**config.mk**
```make
export PLATFORM = ihp-sg13g2
export DESIGN_NAME = spi_rx_buffer
export DESIGN_NICKNAME = d
export VERILOG_FILES = /design/src/rtl/spi_rx_buffer.sv
export SDC_FILE = /design/constraint.sdc
export NUM_CORES = 1
export LEC_CHECK = 0
export ABC_CLOCK_PERIOD_IN_PS = 1800
export BUFFER_PORTS_ARGS = -buffer_cell sg13g2_buf_2
export CAP_MARGIN = 20
export CORE_UTILIZATION = 28
export CTS_BUF_LIST = sg13g2_buf_4
export DETAILED_ROUTE_END_ITERATION = 7
export SLEW_MARGIN = 20
export SYNTH_ARGS = -nofsm -noshare
export SYNTH_HDL_FRONTEND = slang
export SYNTH_SLANG_ARGS = --single-unit
```
**constraint.sdc**
```tcl
create_clock -name clk -period 1.8 [get_ports clk]
set_input_delay 0.27 -clock clk [delete_from_list [all_inputs] [get_ports clk]]
set_output_delay 0.27 -clock clk [all_outputs]
set_load 0.1 [all_outputs]
```
**src/rtl/spi_rx_buffer.sv**
```systemverilog
// Receive-side buffer for an SPI engine: 4-phase handshake capture into a
// first-word-fall-through FIFO with sticky overflow on dropped transfers.
module spi_rx_buffer #(
    parameter int DEPTH = 8,
    parameter int DW    = 16
) (
    input  logic                     clk,
    input  logic                     rst,
    input  logic                     xfer_done,
    input  logic [DW-1:0]            xfer_data,
    input  logic                     xfer_len,
    output logic                     received,
    input  logic                     rd_en,
    output logic [DW-1:0]            rd_data,
    output logic                     rd_len,
    output logic                     empty,
    output logic                     full,
    output logic [$clog2(DEPTH):0]   count,
    output logic                     overflow,
    input  logic                     clr_ovf
);

    localparam int AW = $clog2(DEPTH);
    localparam logic [AW:0] FULL_CNT = (AW+1)'(DEPTH);
    localparam logic [AW:0] PTR_ONE  = (AW+1)'(1);

    typedef enum logic [1:0] {
        IDLE,
        CAPTURE,
        ACK
    } state_t;

    state_t          state_q;
    logic            received_q;
    logic            overflow_q;
    logic [AW:0]     wr_ptr_q;
    logic [AW:0]     rd_ptr_q;
    logic [DW:0]     mem_q [DEPTH];

    logic [AW:0]     count_d;
    logic            empty_d;
    logic            full_d;
    logic            pop;
    logic            slot;
    logic            wr_en;
    logic [DW-1:0]   wdata;
    logic [DW:0]     head;

    // Pointers carry one extra wrap bit so full and empty are distinguishable
    // from the same registered state without a separate counter.
    always_comb begin
        count_d = wr_ptr_q - rd_ptr_q;
        empty_d = (count_d == '0);
        full_d  = (count_d == FULL_CNT);
        pop     = rd_en && !empty_d;
        slot    = !full_d || pop;
        wr_en   = (state_q == CAPTURE) && slot;
    end

    always_comb begin
        wdata = xfer_data;
        if (!xfer_len) begin
            for (int unsigned i = 8; i < DW; i++) begin
                wdata[i] = 1'b0;
            end
        end
    end

    always_ff @(posedge clk or posedge rst) begin
        if (rst) begin
            state_q    <= IDLE;
            received_q <= 1'b0;
            overflow_q <= 1'b0;
        end else begin
            case (state_q)
                IDLE: begin
                    received_q <= 1'b0;
                    if (xfer_done) begin
                        state_q <= CAPTURE;
                    end
                end
                CAPTURE: begin
                    state_q    <= ACK;
                    received_q <= 1'b1;
                end
                ACK: begin
                    if (!xfer_done) begin
                        state_q    <= IDLE;
                        received_q <= 1'b0;
                    end
                end
                default: begin
                    state_q    <= IDLE;
                    received_q <= 1'b0;
                end
            endcase

            // A drop in the same cycle as a clear wins so no loss goes unseen.
            if ((state_q == CAPTURE) && !slot) begin
                overflow_q <= 1'b1;
            end else if (clr_ovf) begin
                overflow_q <= 1'b0;
            end
        end
    end

    always_ff @(posedge clk or posedge rst) begin
        if (rst) begin
            wr_ptr_q <= '0;
            rd_ptr_q <= '0;
        end else begin
            if (wr_en) begin
                wr_ptr_q <= wr_ptr_q + PTR_ONE;
            end
            if (pop) begin
                rd_ptr_q <= rd_ptr_q + PTR_ONE;
            end
        end
    end

    always_ff @(posedge clk) begin
        if (wr_en) begin
            mem_q[wr_ptr_q[AW-1:0]] <= {xfer_len, wdata};
        end
    end

    assign head     = mem_q[rd_ptr_q[AW-1:0]];
    assign rd_data  = empty_d ? '0 : head[DW-1:0];
    assign rd_len   = empty_d ? 1'b0 : head[DW];
    assign empty    = empty_d;
    assign full     = full_d;
    assign count    = count_d;
    assign overflow = overflow_q;
    assign received = received_q;

endmodule

```
**ihp-sg13g2_excerpts/config.mk**
```make
# Some lines of ihp-sg13g2/config.mk
# The design's config.mk overrides what is set with ?=.
export DONT_USE_CELLS += \
sg13g2_lgcp_1 \
sg13g2_sighold \
sg13g2_slgcp_1 \
sg13g2_dfrbp_2
export MIN_ROUTING_LAYER    ?= Metal2
export MAX_ROUTING_LAYER    ?= Metal5
```
**ihp-sg13g2_excerpts/tech.lef**
```lef
# Some lines of ihp-sg13g2/lef/sg13g2_tech.lef
LAYER Metal1
  TYPE ROUTING ;
  DIRECTION HORIZONTAL ;
  PITCH 0.42 ;
  WIDTH 0.16 ;
END Metal1
LAYER Metal2
  TYPE ROUTING ;
  DIRECTION VERTICAL ;
  PITCH 0.48 ;
  WIDTH 0.20 ;
END Metal2
LAYER Metal3
  TYPE ROUTING ;
  DIRECTION HORIZONTAL ;
  PITCH 0.42 ;
  WIDTH 0.20 ;
END Metal3
LAYER Metal4
  TYPE ROUTING ;
  DIRECTION VERTICAL ;
  PITCH 0.48 ;
  WIDTH 0.20 ;
END Metal4
LAYER Metal5
  TYPE ROUTING ;
  DIRECTION HORIZONTAL ;
  PITCH 0.42 ;
  WIDTH 0.20 ;
END Metal5
# Some lines of ihp-sg13g2/lef/sg13g2_stdcell.lef
SITE CoreSite
  CLASS CORE ;
  SIZE 0.48 BY 3.78 ;
END CoreSite
```
**ihp-sg13g2_excerpts/setRC.tcl**
```tcl
# Some lines of ihp-sg13g2/setRC.tcl
# Resistance in kohm and capacitance in pF, per um of wire. Final timing uses extracted values instead.
set_layer_rc -layer Metal2 -resistance 2.53519E-03 -capacitance 1.69121E-04
set_layer_rc -layer Metal3 -resistance 1.54329E-03 -capacitance 1.82832E-04
set_layer_rc -layer Metal4 -resistance 6.31424E-04 -capacitance 1.66454E-04
set_layer_rc -layer Metal5 -resistance 6.84051E-04 -capacitance 8.57431E-05
set_wire_rc -signal -resistance 2.07259E-03 -capacitance 1.73072E-04
set_wire_rc -clock -resistance 2.48603E-03 -capacitance 1.44812E-04
```
**ihp-sg13g2_excerpts/cells.lib**
```liberty
/* An excerpt, not the whole library; the values are those that the flow read. It holds, for a
   selection of cell families, the type with the most total area after synthesis of the first run.
   Some cells of the worst setup path after layout of the first run are included. Some of that
   path's arcs have their delay table, with only the index points near the path's slews and loads.
   Of an arc's conditions, only those that set its delay on the path are kept. Everything else is
   left out. */
/* ihp-sg13g2/lib/sg13g2_stdcell_typ_1p20V_25C.lib */
library (sg13g2_stdcell_typ_1p20V_25C) {
  delay_model : table_lookup;
  capacitive_load_unit (1,pf);
  leakage_power_unit : "1pW";
  time_unit : "1ns";
  voltage_unit : "1V";
  nom_temperature : 25;
  nom_voltage : 1.2;
  operating_conditions (sg13g2_stdcell_typ_1p20V_25C) {
    process : 1;
    temperature : 25;
    voltage : 1.2;
  }
  lu_table_template (TIMING_DELAY_7x7ds1) {
    variable_1 : input_net_transition;
    variable_2 : total_output_net_capacitance;
  }
  cell (sg13g2_a21o_2) {
    area : 14.5152;
    pin (X) {
      direction : "output";
      function : "((A1*A2)+B1)";
      timing () {
        related_pin : "A2";
        timing_sense : positive_unate;
        timing_type : combinational;
        when : "!B1";
        cell_fall (TIMING_DELAY_7x7ds1) {
          index_1 ("0.0186, 0.0966");
          index_2 ("0.001, 0.0468");
          values ( \
            "0.125686, 0.20309", \
            "0.157745, 0.235208" \
          );
        }
      }
    }
    pin (A1) {
      direction : "input";
      capacitance : 0.00289873;
    }
    pin (A2) {
      direction : "input";
      capacitance : 0.00289238;
    }
    pin (B1) {
      direction : "input";
      capacitance : 0.00274853;
    }
  }
  cell (sg13g2_and4_2) {
    area : 16.3296;
    pin (X) {
      direction : "output";
      function : "(A*B*C*D)";
      timing () {
        related_pin : "D";
        timing_sense : positive_unate;
        timing_type : combinational;
        cell_rise (TIMING_DELAY_7x7ds1) {
          index_1 ("0.0186, 0.0966, 0.174");
          index_2 ("0.001, 0.0468");
          values ( \
            "0.16799, 0.266941", \
            "0.1966, 0.295924", \
            "0.218312, 0.318436" \
          );
        }
      }
    }
    pin (A) {
      direction : "input";
      capacitance : 0.00237367;
    }
    pin (B) {
      direction : "input";
      capacitance : 0.00249258;
    }
    pin (C) {
      direction : "input";
      capacitance : 0.00249039;
    }
    pin (D) {
      direction : "input";
      capacitance : 0.0024971;
    }
  }
  cell (sg13g2_buf_1) {
    area : 7.2576;
    cell_leakage_power : 110.317;
    pin (X) {
      direction : "output";
      function : "A";
    }
    pin (A) {
      direction : "input";
      capacitance : 0.00226339;
    }
  }
  cell (sg13g2_buf_16) {
    area : 45.36;
    pin (X) {
      direction : "output";
      function : "A";
      timing () {
        related_pin : "A";
        timing_sense : positive_unate;
        timing_type : combinational;
        cell_rise (TIMING_DELAY_7x7ds1) {
          index_1 ("0.0186, 0.0966");
          index_2 ("0.001, 0.3744");
          values ( \
            "0.0559696, 0.129942", \
            "0.09361, 0.168776" \
          );
        }
      }
    }
    pin (A) {
      direction : "input";
      capacitance : 0.0170499;
    }
  }
  cell (sg13g2_dfrbpq_1) {
    area : 48.9888;
    cell_leakage_power : 510.516;
    pin (Q) {
      direction : "output";
      function : "IQ";
    }
    pin (CLK) {
      direction : "input";
      capacitance : 0.00276968;
    }
    pin (D) {
      direction : "input";
      capacitance : 0.00141962;
    }
    pin (RESET_B) {
      direction : "input";
      capacitance : 0.00508666;
    }
    ff (IQ,IQN) {
      clear : "RESET_B'";
      clocked_on : "CLK";
      next_state : "D";
    }
  }
  cell (sg13g2_mux2_1) {
    area : 18.144;
    cell_leakage_power : 246.339;
    pin (X) {
      direction : "output";
      function : "(!S*A0)+(S*A1)";
    }
    pin (A0) {
      direction : "input";
      capacitance : 0.00278055;
    }
    pin (A1) {
      direction : "input";
      capacitance : 0.00288461;
    }
    pin (S) {
      direction : "input";
      capacitance : 0.00505031;
    }
  }
  cell (sg13g2_nand2b_1) {
    area : 9.072;
    cell_leakage_power : 128.618;
    pin (Y) {
      direction : "output";
      function : "!(!A_N*B)";
    }
    pin (A_N) {
      direction : "input";
      capacitance : 0.00224218;
    }
    pin (B) {
      direction : "input";
      capacitance : 0.00302537;
    }
  }
  cell (sg13g2_nor2b_2) {
    area : 12.7008;
    pin (Y) {
      direction : "output";
      function : "!(A+!B_N)";
      timing () {
        related_pin : "B_N";
        timing_sense : positive_unate;
        timing_type : combinational;
        cell_fall (TIMING_DELAY_7x7ds1) {
          index_1 ("0.0186, 0.0966, 0.174");
          index_2 ("0.001, 0.0468, 0.078");
          values ( \
            "0.0700496, 0.129777, 0.165906", \
            "0.10684, 0.167617, 0.203814", \
            "0.131482, 0.193655, 0.229943" \
          );
        }
      }
    }
    pin (A) {
      direction : "input";
      capacitance : 0.00567165;
    }
    pin (B_N) {
      direction : "input";
      capacitance : 0.00268047;
    }
  }
  cell (sg13g2_o21ai_1) {
    area : 9.072;
    pin (Y) {
      direction : "output";
      function : "!((A1+A2)*B1)";
      timing () {
        related_pin : "A2";
        timing_sense : negative_unate;
        timing_type : combinational;
        cell_rise (TIMING_DELAY_7x7ds1) {
          index_1 ("0.0186, 0.0966, 0.174");
          index_2 ("0.001, 0.0234");
          values ( \
            "0.0584838, 0.216364", \
            "0.0878974, 0.251992", \
            "0.108542, 0.286795" \
          );
        }
      }
    }
    pin (A1) {
      direction : "input";
      capacitance : 0.00337155;
    }
    pin (A2) {
      direction : "input";
      capacitance : 0.0033406;
    }
    pin (B1) {
      direction : "input";
      capacitance : 0.00320963;
    }
  }
}
```
Word level (Yosys, flattened, before mapping)
Memory sizes are Yosys's and may differ from the RTL's.
Index checks and enable logic that the tools add are counted.
Cells by class
  reduce and logical (&&, ||, !) cells: 11
  mux-type cells: 12
  equality and inequality tests: 5
  add/subtract/negate cells: 3
Operator list (count)
  $mux 16: 1
  $add 4x1->4 const B: 2
  $mux 8: 1
  $mux 1: 6
  $pmux 2 s3: 1
  $eq 4x4->1 const B: 1
  $logic_not 4->1: 1
  $mux 2: 2
  $ne 2x2->1 const B: 2
  $sub 4x4->4: 1
  $logic_and 1x1->1: 3
  $logic_not 1->1: 3
  $eq 2x1->1 const B: 1
  $eq 2x2->1 const B: 1
  $logic_not 2->1: 1
  $pmux 1 s2: 1
  $reduce_and 2->1: 1
  $reduce_bool 2->1: 1
  $logic_or 1x1->1: 1
Storage, ports and cells
  memories kept: 1
  bits of input ports: 22
  output and inout port bits: 25
  register bits: 12
  memory bits (writable): 136
Memories
  mem_q: depth 8, width 17, read ports 1, clocked after memory_dff 0, write ports 1, line 38  | logic [DW:0] mem_q [DEPTH];

Longest topological paths before layout
Gate-level depths: netlist of the first run.
  depth after elaboration: 8
  depth in mapped cells: 9
  mapped depth without buffers: 5

Least setup slack after synthesis of the first run
No wires, ideal clock.
  kind: register to output
  from: reg rd_ptr_q[0]
  to: out full
  required time: 1.530 ns
  data arrival time: 1.918 ns
  setup slack: -0.388 ns
  path buffers: 2
  cell stages (with the launch flop): 8
  cells stage by stage: dfrbpq_1 > buf_8 > nor2b_1 > a21o_1 > buf_2 > o21ai_1 > xor2_1 > and4_1
Between the ends
  cells in the longest elaborated chain, start to end: 2
Ends and longest elaborated chain
  start: declaration: line 37  | logic [AW:0] rd_ptr_q;
  start signal: assignment: line 116  | rd_ptr_q <= rd_ptr_q + PTR_ONE;
  $sub 4x4->4: line 52  | count_d = wr_ptr_q - rd_ptr_q;
  named net count[3]: line 18  | output logic [$clog2(DEPTH):0] count,
  $eq 4x4->1: line 54  | full_d = (count_d == FULL_CNT);
  end: declaration: line 17  | output logic full,
The timed path passes the listed nets, and every way through them passes these cells.

Worst setup path after layout of the first run
  from: reg rd_ptr_q[0]
  to: out full
Between the ends
  cells in the longest elaborated chain, start to end: 2
Ends and longest elaborated chain (line)
  $sub 4x4->4: 52
  $eq 4x4->1: 54
Every way passes these cells.

Cells and area after synthesis of the first run, for the excerpt's cell types
Instances and area
  dfrbpq_1: count 148, area 7250.3 um2
  mux2_1: count 136, area 2467.6 um2
  buf_1: count 31, area 225.0 um2
  nand2b_1: count 21, area 190.5 um2
  buf_16: count 3, area 136.1 um2
  o21ai_1: count 10, area 90.7 um2
  other types (21): count 155, area 2620.0 um2
  all cells: count 504, area 12980.2 um2

Worst setup path after layout of the first run, arc by arc
With extracted wires. A load is pins plus wire; the timer also models wire resistance, so a delay can differ from the table's value at that load.
Launch
  kind: register to output
  clock arrival at the launching flip-flop: 0.3930 ns
Arc by arc
  dfrbpq_1: timing arc CLK->Q, edges rise->fall, wire delay to the input 0.0000 ns, slew at the input 0.0420 ns, fanout 3, load 0.0140 pF, arc delay 0.1975 ns
  nor2b_2: timing arc B_N->Y, edges fall->fall, wire delay to the input 0.0001 ns, slew at the input 0.0512 ns, fanout 2, load 0.0161 pF, arc delay 0.1052 ns
  a21o_2: timing arc A2->X, edges fall->fall, wire delay to the input 0.0002 ns, slew at the input 0.0435 ns, fanout 3, load 0.0118 pF, arc delay 0.1541 ns
  o21ai_1: timing arc A2->Y, edges fall->rise, wire delay to the input 0.0001 ns, slew at the input 0.0424 ns, fanout 1, load 0.0057 pF, arc delay 0.1007 ns
  xor2_1: timing arc B->X, edges rise->rise, wire delay to the input 0.0000 ns, slew at the input 0.0921 ns, fanout 2, load 0.0066 pF, arc delay 0.1367 ns
  and4_2: timing arc D->X, edges rise->rise, wire delay to the input 0.0000 ns, slew at the input 0.0839 ns, fanout 1, load 0.0219 pF, arc delay 0.2371 ns
  buf_16: timing arc A->X, edges rise->rise, wire delay to the input 0.0004 ns, slew at the input 0.0772 ns, fanout 1, load 0.1045 pF, arc delay 0.1040 ns
End of the path
  data arrival time: 1.4313 ns
  required time: 1.5300 ns
  setup slack: 0.0987 ns

==> results of run 1 <==
-- metrics by stage --
step           std cells   util  area [um^2]
3_3_place_gp         681  0.327        14900
3_5_place_dp         681  0.327        14900
5_1_grt              752  0.349        15900
6_report             752  0.349        15900
2_1_floorplan        639      -        14100
4_1_cts              745  0.346        15700
-- registers in the layout (all words and copies together), names as in the netlist --
signal    flops
mem_q       136
overflow      1
rd_ptr_q      4
received      1
state_q       2
wr_ptr_q      4
-- metal layers --
| metal | wire (um) | part of all wire |
|---|---|---|
| Metal5 | 0 | 0 |
| Metal4 | 59 | 0.0027 |
| Metal3 | 10600 | 0.48 |
| Metal2 | 11400 | 0.52 |
-- critical path: cells and delay by family (launching register included) --
family | cells | cell delay, ps
AND/OR/NAND/NOR | 2 | 350
XOR/XNOR | 1 | 140
buffers and inverters | 1 | 100
AO/OA/AOI/OAI | 2 | 250
flip-flops | 1 | 200
-- cell type report --
| class | count | area [um^2] | area share |
|---|---|---|---|
| Clock buffer | 49 | 711 | 0.0448 |
| Clock inverter | 12 | 65.3 | 0.00411 |
| Inverter | 9 | 49.0 | 0.00308 |
| Multi-Input combinational cell | 292 | 5060 | 0.318 |
| Sequential cell | 148 | 7260 | 0.457 |
| Tie cell | 136 | 987 | 0.0621 |
| Timing Repair Buffer | 106 | 1760 | 0.111 |
-- cell usage after synthesis (8+ instances only) --
master	n	area [um^2]
inv_1	9	49.0
buf_4	8	116
buf_8	9	212
buf_1	31	225
nand2_1	21	152
xnor2_1	13	189
a21oi_1	20	181
mux4_1	34	1300
o21ai_1	10	90.7
mux2_1	136	2470
nand2b_1	21	191
and2_1	8	72.6
dfrbpq_1	148	7250
-- timing repair --
| item | 4_1_cts | 5_1_grt |
|---|---|---|
| endpoints found under the setup margin | 19 | 20 |
| endpoints found under the hold margin | 0 | 1 |
| setup buffers | 4 | 6 |
| gates resized for setup | 20 | 19 |
| pin swaps | 3 | 6 |
| hold buffers | 0 | 1 |
-- cell families (layout without fill, tap and decap cells) --
kind of cell | count (synthesis) | in the layout
buffers and inverters | 63 | 176
flip-flops | 148 | 148
multiplexers | 170 | 170
AO/OA/AOI/OAI | 31 | 31
XOR/XNOR | 17 | 17
other | 1 | 136
AND/OR/NAND/NOR | 74 | 74
-- worst min path at each step --
| stage | slack [ps] | cells after the start | endpoint |
|---|---|---|---|
| 3_5_place_dp | 280 | 1 | wr_ptr_q[3] |
| 4_1_cts | 20 | 3 | state_q[0] |
| 3_3_place_gp | 280 | 1 | rd_ptr_q[3] |
| 5_1_grt | 40 | 3 | overflow |
| 6_report | 100 | 3 | overflow |
| 2_1_floorplan | 270 | 1 | rd_ptr_q[3] |
==> impl_metrics.toml, run 1 <==
[timing]
fanout_violations = 1
fin_skew_ps = 14.4
tns_ps = 0
hold_viol_final = 0
finalCriticalPeriod_ps = 1700
maxSlewViolCount = 0
period_share = 0.945
setup_viol = 0
whs_ps = 102
max_clock_freq_mhz = 588
tightest_slew_ps = 335
rsz0062_at_grt = "yes"
post-route-worst-setup-slack_ps = 98.7
max_slew_margin = 0.866

[synth]
synth-seq-cells = 148
synthFlopType = "dfrbpq_1"
avgSynthCellArea_um2 = 25.8
synth-compound-area-share = 0.0219
ys.warnings.count = 1
synth_comb_area_leader = "multiplexers"
synthMuxAreaShare = 0.290
netlist_area_um2 = 13000
synthCells = 504
ys_seq_area_frac = 0.559
synth-simple-area-share = 0.0510
synth_xor_area_frac = 0.0190
netlist-cell-type-count = 27

[finish]
n_antenna_cell = 0
final_common_cell = "dfrbpq_1"
drive_gt1_frac = 0.205
fill_cells = 2789
layout_common_cells = "dfrbpq_1, mux2_1, tiehi"
areaGrowthSynthToFinish_pct = 22.4
nets = 764

[critical_path]
rr_worst_depth = 7
startpoint_type = "register"
cp_cell_sequence = "nor2b_2 > a21o_2 > o21ai_1 > xor2_1 > and4_2 > buf_16"
reg2reg_from = "rd_ptr_q[2]"
worstSetupStartpoint = "rd_ptr_q[0]"
worst_path_max_delay_cell = "and4_2"
ff2ff_setup_slack_ps = 170
crit_end = "full"
worst_setup_path_end_kind = "primary output"
slowest_delay_ps = 240
crit_required_ps = 1530
cp.arrival_ps = 1430
critical_path_class = "reg -> out"
timing.rr.end = "mem_q[4][4]"
cp_max_fo = 3

[global_routing]
grt_pass1_vias = 4738
busiest_layer = "Metal2"
grt_max_degree = 17
grt_remaining_overflow = 0
antenna_found_initial = 0
grt_pass1_wl_mm = 33.3
grtUsagemetal3 = 0.0841
use_metal2 = 0.107
grtUsageTotal = 0.0474
use_metal4 = 0

[route]
wirelength_mm = 22.0
drc = 0
dr.pass1.iters = 4
viasPerCell = 5.52
drt_iter0_markers = 122
num_vias = 4151
antenna_left = 0
wl_per_cell_um = 29.3

[hold_path]
hp-class = "in -> reg"
hold_start = "clr_ovf"

[clock_network]
cts_tree = "done"
cts_made_buffers = 49
root_buffer = "buf_4"
worstSkewPairLatency_ps = 390
clkSinkCount = 148
clock_path_buffers = 3
clk_pin_slew_ps = 40
htree_levels = 5

[placed_design]
port_buffers = 46
hpwlAfterDp_mm = 16.1
place.gp.congestion = 0.475
dp_slack_ps = 140

[die]
std_cell_rows = 56
ios = 47
die_area_um2 = 62700
dieWidth_um = 250
core-area_um2 = 45500
die_h_um = 250
well_tap_count = 0
initial_core_util = 0.285

[outcome]
violations = "max-fanout violations"
status = "complete, but fails checks"

[flow_run]
maxCapViolCount = 0
Power of run 1 is not shown: default switching activity piles up to over one toggle a cycle in this logic, so the estimate is an artifact.
==> inputs of run 2 (changes only) <==
ABC_AREA = 1   (was unset)
CORE_UTILIZATION = 55   (was 28)
PLACE_DENSITY = 0.75   (was unset)
==> run 2 against run 1 <==
Against the previous run: the flow finishes with violations (max-fanout violations, negative setup slack); global-route usage is 5.5 points higher; first-iteration DRC count grew to 3.5 times the previous value; non-clock buffer count is 76 higher; sequential share of layout area is 5.1 points lower; synthesized cell count is 78% higher; register-to-register slack worse by 70 ps; maximum frequency is 14% lower; final cell count is 61% higher.
==> impl_metrics.toml, run 2 <==
[timing]
max_clock_freq_mhz = 506
rsz0062_at_grt = "yes"
max_slew_margin = 0.814
maxSlewViolCount = 0
setup_viol = 18
whs_ps = 37.6
fin_skew_ps = 8.91
post-route-worst-setup-slack_ps = -174
tightest_slew_ps = 467
tns_ps = -2180
hold_viol_final = 0
finalCriticalPeriod_ps = 1970
period_share = 1.10
fanout_violations = 1

[critical_path]
crit_required_ps = 1530
slowest_delay_ps = 310
worst_setup_path_end_kind = "primary output"
worst_path_max_delay_cell = "a221oi_1"
critPathBufInv = 5
crit_family = "buffers and inverters"
cp_cell_sequence = "buf_2 > inv_4 > nor2_2 > buf_8 > a221oi_1 > a221oi_1 > buf_2 > buf_16"
cp.arrival_ps = 1700
startpoint_type = "register"
cp_max_fo = 7
critical_path_class = "reg -> out"

[placed_design]
port_buffers = 46
place.gp.congestion = 0.477
placed_cell_area_um2 = 16400
hpwlAfterDp_mm = 21.2

[pwr]
ir_drop_uv = 14200
pwr-share-seq = 0.392
p_switching_mw = 6.18
p_int_mw = 11.4
clkPwrFrac = 0.108
p_comb_frac = 0.499
p_leak_nw = 602
power_density_nw_per_um2 = 982
p_sw_frac = 0.352

[die]
std_cell_rows = 42
die_area_um2 = 38600
core-area_um2 = 25500
ios = 47
well_tap_count = 0
die_h_um = 196
initial_core_util = 0.561
dieWidth_um = 196

[finish]
drive_gt1_frac = 0.299
largest_reg_flops = 136
multi_input_area_um2 = 5980
layout_common_cells = "nand2_1, nand2_2, dfrbpq_1"
nets = 1219
final_common_cell = "nand2_1"
n_antenna_cell = 0
fill_cells = 1198
seq_area_um2 = 7260
areaGrowthSynthToFinish_pct = 25.0
final_cell_area_um2 = 17900

[clock_network]
clock_path_buffers = 3
clk_pin_slew_ps = 50
htree_levels = 5
root_buffer = "buf_4"
cts_made_buffers = 49
cts_tree = "done"
clkSinkCount = 148
worstSkewPairLatency_ps = 400

[synth]
synthCells = 898
synthTopCellsByArea = "dfrbpq_1, nand2_1, nand2_2"
ys_seq_area_frac = 0.506
netlist-cell-type-count = 29
synth-seq-cells = 148
synth_most_common_cell = "nand2_1"
ys_top_cells_by_count = "nand2_1, dfrbpq_1, nand2_2, nand2b_1, o21ai_1"
synth_area_leader_cell = "dfrbpq_1"
avgSynthCellArea_um2 = 15.9
ys.warnings.count = 1
netlist_area_um2 = 14300
synthFlopType = "dfrbpq_1"
synth_top_cell_area_share = 0.506

[hold_path]
hp-class = "in -> reg"

[route]
viasPerCell = 5.39
drt_iter0_markers = 424
wl_per_cell_um = 24.3
drc = 0
dr.pass1.iters = 5
wirelength_mm = 29.3
antenna_left = 0
num_vias = 6506

[outcome]
violations = "max-fanout violations, negative setup slack"
status = "complete, but fails checks"

[global_routing]
busiest_layer = "Metal2"
use_metal2 = 0.255
grt_remaining_overflow = 0
grt_pass1_wl_mm = 45.2
grtUsageTotal = 0.102
use_metal4 = 0.00242
grt_max_degree = 17
grtUsagemetal3 = 0.162
grt_pass1_vias = 6567
antenna_found_initial = 0

[flow_run]
maxCapViolCount = 0
run 2: cell count changes in the layout (fill, tap and decap cells not counted), sizes merged, moves of 28 or more:
cell    delta
a221oi    +28
buf       +77
inv       +36
mux2     -136
mux4      -34
nand2    +374
run 2: power groups by stage:
| stage | clock network [mW] | registers (mW) | logic (mW) |
|---|---|---|---|
| 2_1_floorplan | 0 | 6.81 | 4.94 |
| 3_3_place_gp | 0 | 6.93 | 7.89 |
| 3_5_place_dp | 0 | 6.96 | 7.96 |
| 4_1_cts | 1.90 | 6.90 | 8.53 |
| 5_1_grt | 2.07 | 6.99 | 9.32 |
| 6_report | 1.90 | 6.90 | 8.78 |
run 2: worst register-to-register path, delay by kind of cell, from the launching register on:
kind / cells / stage delay, ps
AOI/OAI and AO/OA: 1 / 90
buffers and inverters: 5 / 610
DFF: 1 / 220
and+or+nand+nor: 9 / 650
run 2: final timing paths:
| path | cells past startpoint | endpoint | slack (ps) | start |
|---|---|---|---|---|
| worst min-delay path | 3 | state_q[0] | 40 | xfer_done |
| worst min register to register | 1 | state_q[0] | 270 | state_q[0] |
| worst max-delay path | 8 | rd_len | -170 | rd_ptr_q[1] |
| max in group asynchronous | 3 | rd_ptr_q[3] | 1310 | rst |
| min in group asynchronous | 2 | state_q[1] | 170 | rst |
| worst max register to register | 15 | mem_q[2][15] | 100 | wr_ptr_q[0] |
run 2: metrics by stage:
step / utilization / power [mW] / setup WS, ps / cells
2_1_floorplan: - / 11.7 / -619 / 1033
3_3_place_gp: 0.644 / 14.8 / -10.7 / 1104
3_5_place_dp: 0.644 / 14.9 / 5.44 / 1104
4_1_cts: 0.691 / 17.3 / -127 / 1192
5_1_grt: 0.701 / 18.4 / -286 / 1207
6_report: 0.701 / 17.6 / -174 / 1207
run 2: cells by family after synthesis:
kind of cell	Yosys count	synth area share
buffers and inverters	114	0.0994
and+or+nand+nor	514	0.299
DFF	148	0.506
other	1	0.000507
xor gates and xnor gates	10	0.0101
AOI/OAI and AO/OA	111	0.0844
run 2: cell type report:
type,count,share of cell area
clock buffers,49,0.0397
clock inverters,12,0.00365
inverters,45,0.0167
multi-input cells,635,0.334
flip-flops and latches,148,0.406
tie cells,136,0.0551
repair buffers,182,0.145
run 2: timing repair:
action                     4_1_cts  5_1_grt
gates resized for setup         54       21
gates cloned                     0        0
hold buffers                     0        0
setup endpoints to repair       18      144
setup buffers                   27       21
pin swaps                       14       15
run 2: layer usage:
layer | vias to the layer above | share of wire | routed length (um)
Metal5 | - | 0 | 0
Metal4 | 0 | 0.040 | 1190
Metal3 | 175 | 0.44 | 12900
Metal2 | 2892 | 0.52 | 15200
Metal1 | 3439 | - | -
Note: power is estimated with default switching activity, not from simulation.
==> inputs of run 3 (changes only) <==
PLACE_DENSITY = 0.86   (was 0.75)
==> run 3 against run 2 <==
Against the previous run: the flow still finishes with violations (max-fanout violations, negative setup slack); sequential power up 0.7%; clock power about the same; final cell count increased by 0.91%; maximum frequency fell by 2.7%; die area unchanged; power down 0.55%; register-to-register slack worse by 110 ps; worst setup slack worse by 54 ps.
==> impl_metrics.toml, run 3 (same netlist as run 2, synthesis figures left out) <==
[finish]
layout_common_cells = "nand2_1, nand2_2, dfrbpq_1"
largest_reg_flops = 136
multi_input_area_um2 = 6020
final_cell_area_um2 = 18200
fill_cells = 1116
final_common_cell = "nand2_1"
nets = 1230
n_antenna_cell = 0
drive_gt1_frac = 0.329
seq_area_um2 = 7260
areaGrowthSynthToFinish_pct = 26.8

[critical_path]
crit_family = "buffers and inverters"
critPathBufInv = 4
cp.arrival_ps = 1760
worstSetupStartpoint = "rd_ptr_q[0]"
crit_top_cell = "buf_2"
slowest_delay_ps = 270
reg2reg_from = "wr_ptr_q[0]"
crit_end = "rd_data[1]"
cp_max_fo = 7
cp.depth = 7
startpoint_type = "register"
worst_path_max_delay_cell = "a221oi_1"
cp_cell_sequence = "buf_2 > nor2_2 > buf_2 > a221oi_1 > a221oi_1 > buf_2 > buf_16"
timing.rr.end = "mem_q[1][11]"
crit_required_ps = 1530
critical_path_class = "reg -> out"
rr_worst_depth = 20
worst_setup_path_end_kind = "primary output"
ff2ff_setup_slack_ps = -10

[pwr]
power_density_nw_per_um2 = 963
ir_drop_uv = 12500
p_int_mw = 11.2
p_sw_frac = 0.359
pwr-share-seq = 0.397
clkPwrFrac = 0.109
p_comb_frac = 0.494
p_switching_mw = 6.28
p_leak_nw = 607
finalPower_mw = 17.5

[clock_network]
htree_levels = 5
clock_path_buffers = 3
cts_made_buffers = 49
root_buffer = "buf_4"
cts_tree = "done"
clk_pin_slew_ps = 50
clkSinkCount = 148
worstSkewPairLatency_ps = 410

[die]
well_tap_count = 0
die_h_um = 196
initial_core_util = 0.561
dieWidth_um = 196
core-area_um2 = 25500
std_cell_rows = 42
die_area_um2 = 38600
ios = 47

[global_routing]
antenna_found_initial = 0
grt_remaining_overflow = 0
grtUsageTotal = 0.101
grt_max_degree = 17
grt_pass1_vias = 6682
grt_pass1_wl_mm = 45.1

[placed_design]
place.gp.congestion = 0.465
placed_cell_area_um2 = 16400
port_buffers = 46
hpwlAfterDp_mm = 21.1

[outcome]
violations = "max-fanout violations, negative setup slack"
status = "complete, but fails checks"

[timing]
rsz0062_at_grt = "yes"
finalCriticalPeriod_ps = 2030
tns_ps = -1440
fin_skew_ps = 24.3
max_slew_margin = 0.872
fanout_violations = 1
max_clock_freq_mhz = 493
period_share = 1.13
setup_viol = 18
maxSlewViolCount = 0
hold_viol_final = 0
tightest_slew_ps = 320
post-route-worst-setup-slack_ps = -229

[route]
num_vias = 7044
wirelength_mm = 31.6
viasPerCell = 5.78
drc = 0
drt_iter0_markers = 598
dr.pass1.iters = 5
wl_per_cell_um = 26.0
antenna_left = 0

[hold_path]
hp-class = "in -> reg"
hold_depth = 3

[flow_run]
maxCapViolCount = 0
[run 3: layer usage]
| metal | track usage | up-vias | wire length [um] |
|---|---|---|---|
| Metal1 | - | 3465 | - |
| Metal2 | 0.258 | 3218 | 16500 |
| Metal3 | 0.155 | 350 | 12700 |
| Metal4 | 0.00288 | 11 | 2340 |
| Metal5 | 0 | - | 49 |
[run 3: power groups by stage]
stage	combinational [mW]	sequential (mW)	clock [mW]
final	8.64	6.95	1.90
after global routing	9.11	7.03	2.05
after CTS	8.06	6.89	1.88
after detailed placement	7.75	6.95	0
after global placement	7.63	6.91	0
after floorplan	4.94	6.81	0
[run 3: worst min-delay path by stage]
stage	start	endpoint	slack, ps
floorplan	state_q[0]	state_q[0]	230
global placement	state_q[0]	state_q[0]	240
detailed placement	state_q[0]	state_q[0]	250
CTS	xfer_done	state_q[0]	10
global route	xfer_done	state_q[0]	-5
finish	xfer_done	state_q[0]	30
[run 3: final cells by class]
type,instances,area share
Sequential cell,148,0.400
Clock inverter,12,0.00360
Clock buffer,49,0.0392
Tie cell,136,0.0544
Multi-Input combinational cell,635,0.332
Timing Repair Buffer,193,0.155
Inverter,45,0.0165
[run 3: tightest hold or removal path: cells and delay by family]
kind	cells	cell delay (ps)
buffers and inverters	2	90
AND/OR/NAND/NOR	1	30
[run 3: repair_timing]
action | 4_1_cts | 5_1_grt
pin swaps | 6 | 22
cloned | 0 | 0
hold buffers | 0 | 0
resized for setup | 38 | 70
setup endpoints to repair | 18 | 152
setup buffers | 11 | 54
endpoints found under the hold margin | 0 | 0
[run 3: through the flow]
stage           util  cells  worst slack (ps)  hold slack (ps)
6_report       0.711   1218              -229             28.5
5_1_grt        0.711   1218              -315            -4.94
4_1_cts        0.680   1168             -73.6             12.7
3_5_place_dp   0.641   1096              48.3              248
3_3_place_gp   0.641   1096               159              243
2_1_floorplan      -   1033              -619              233
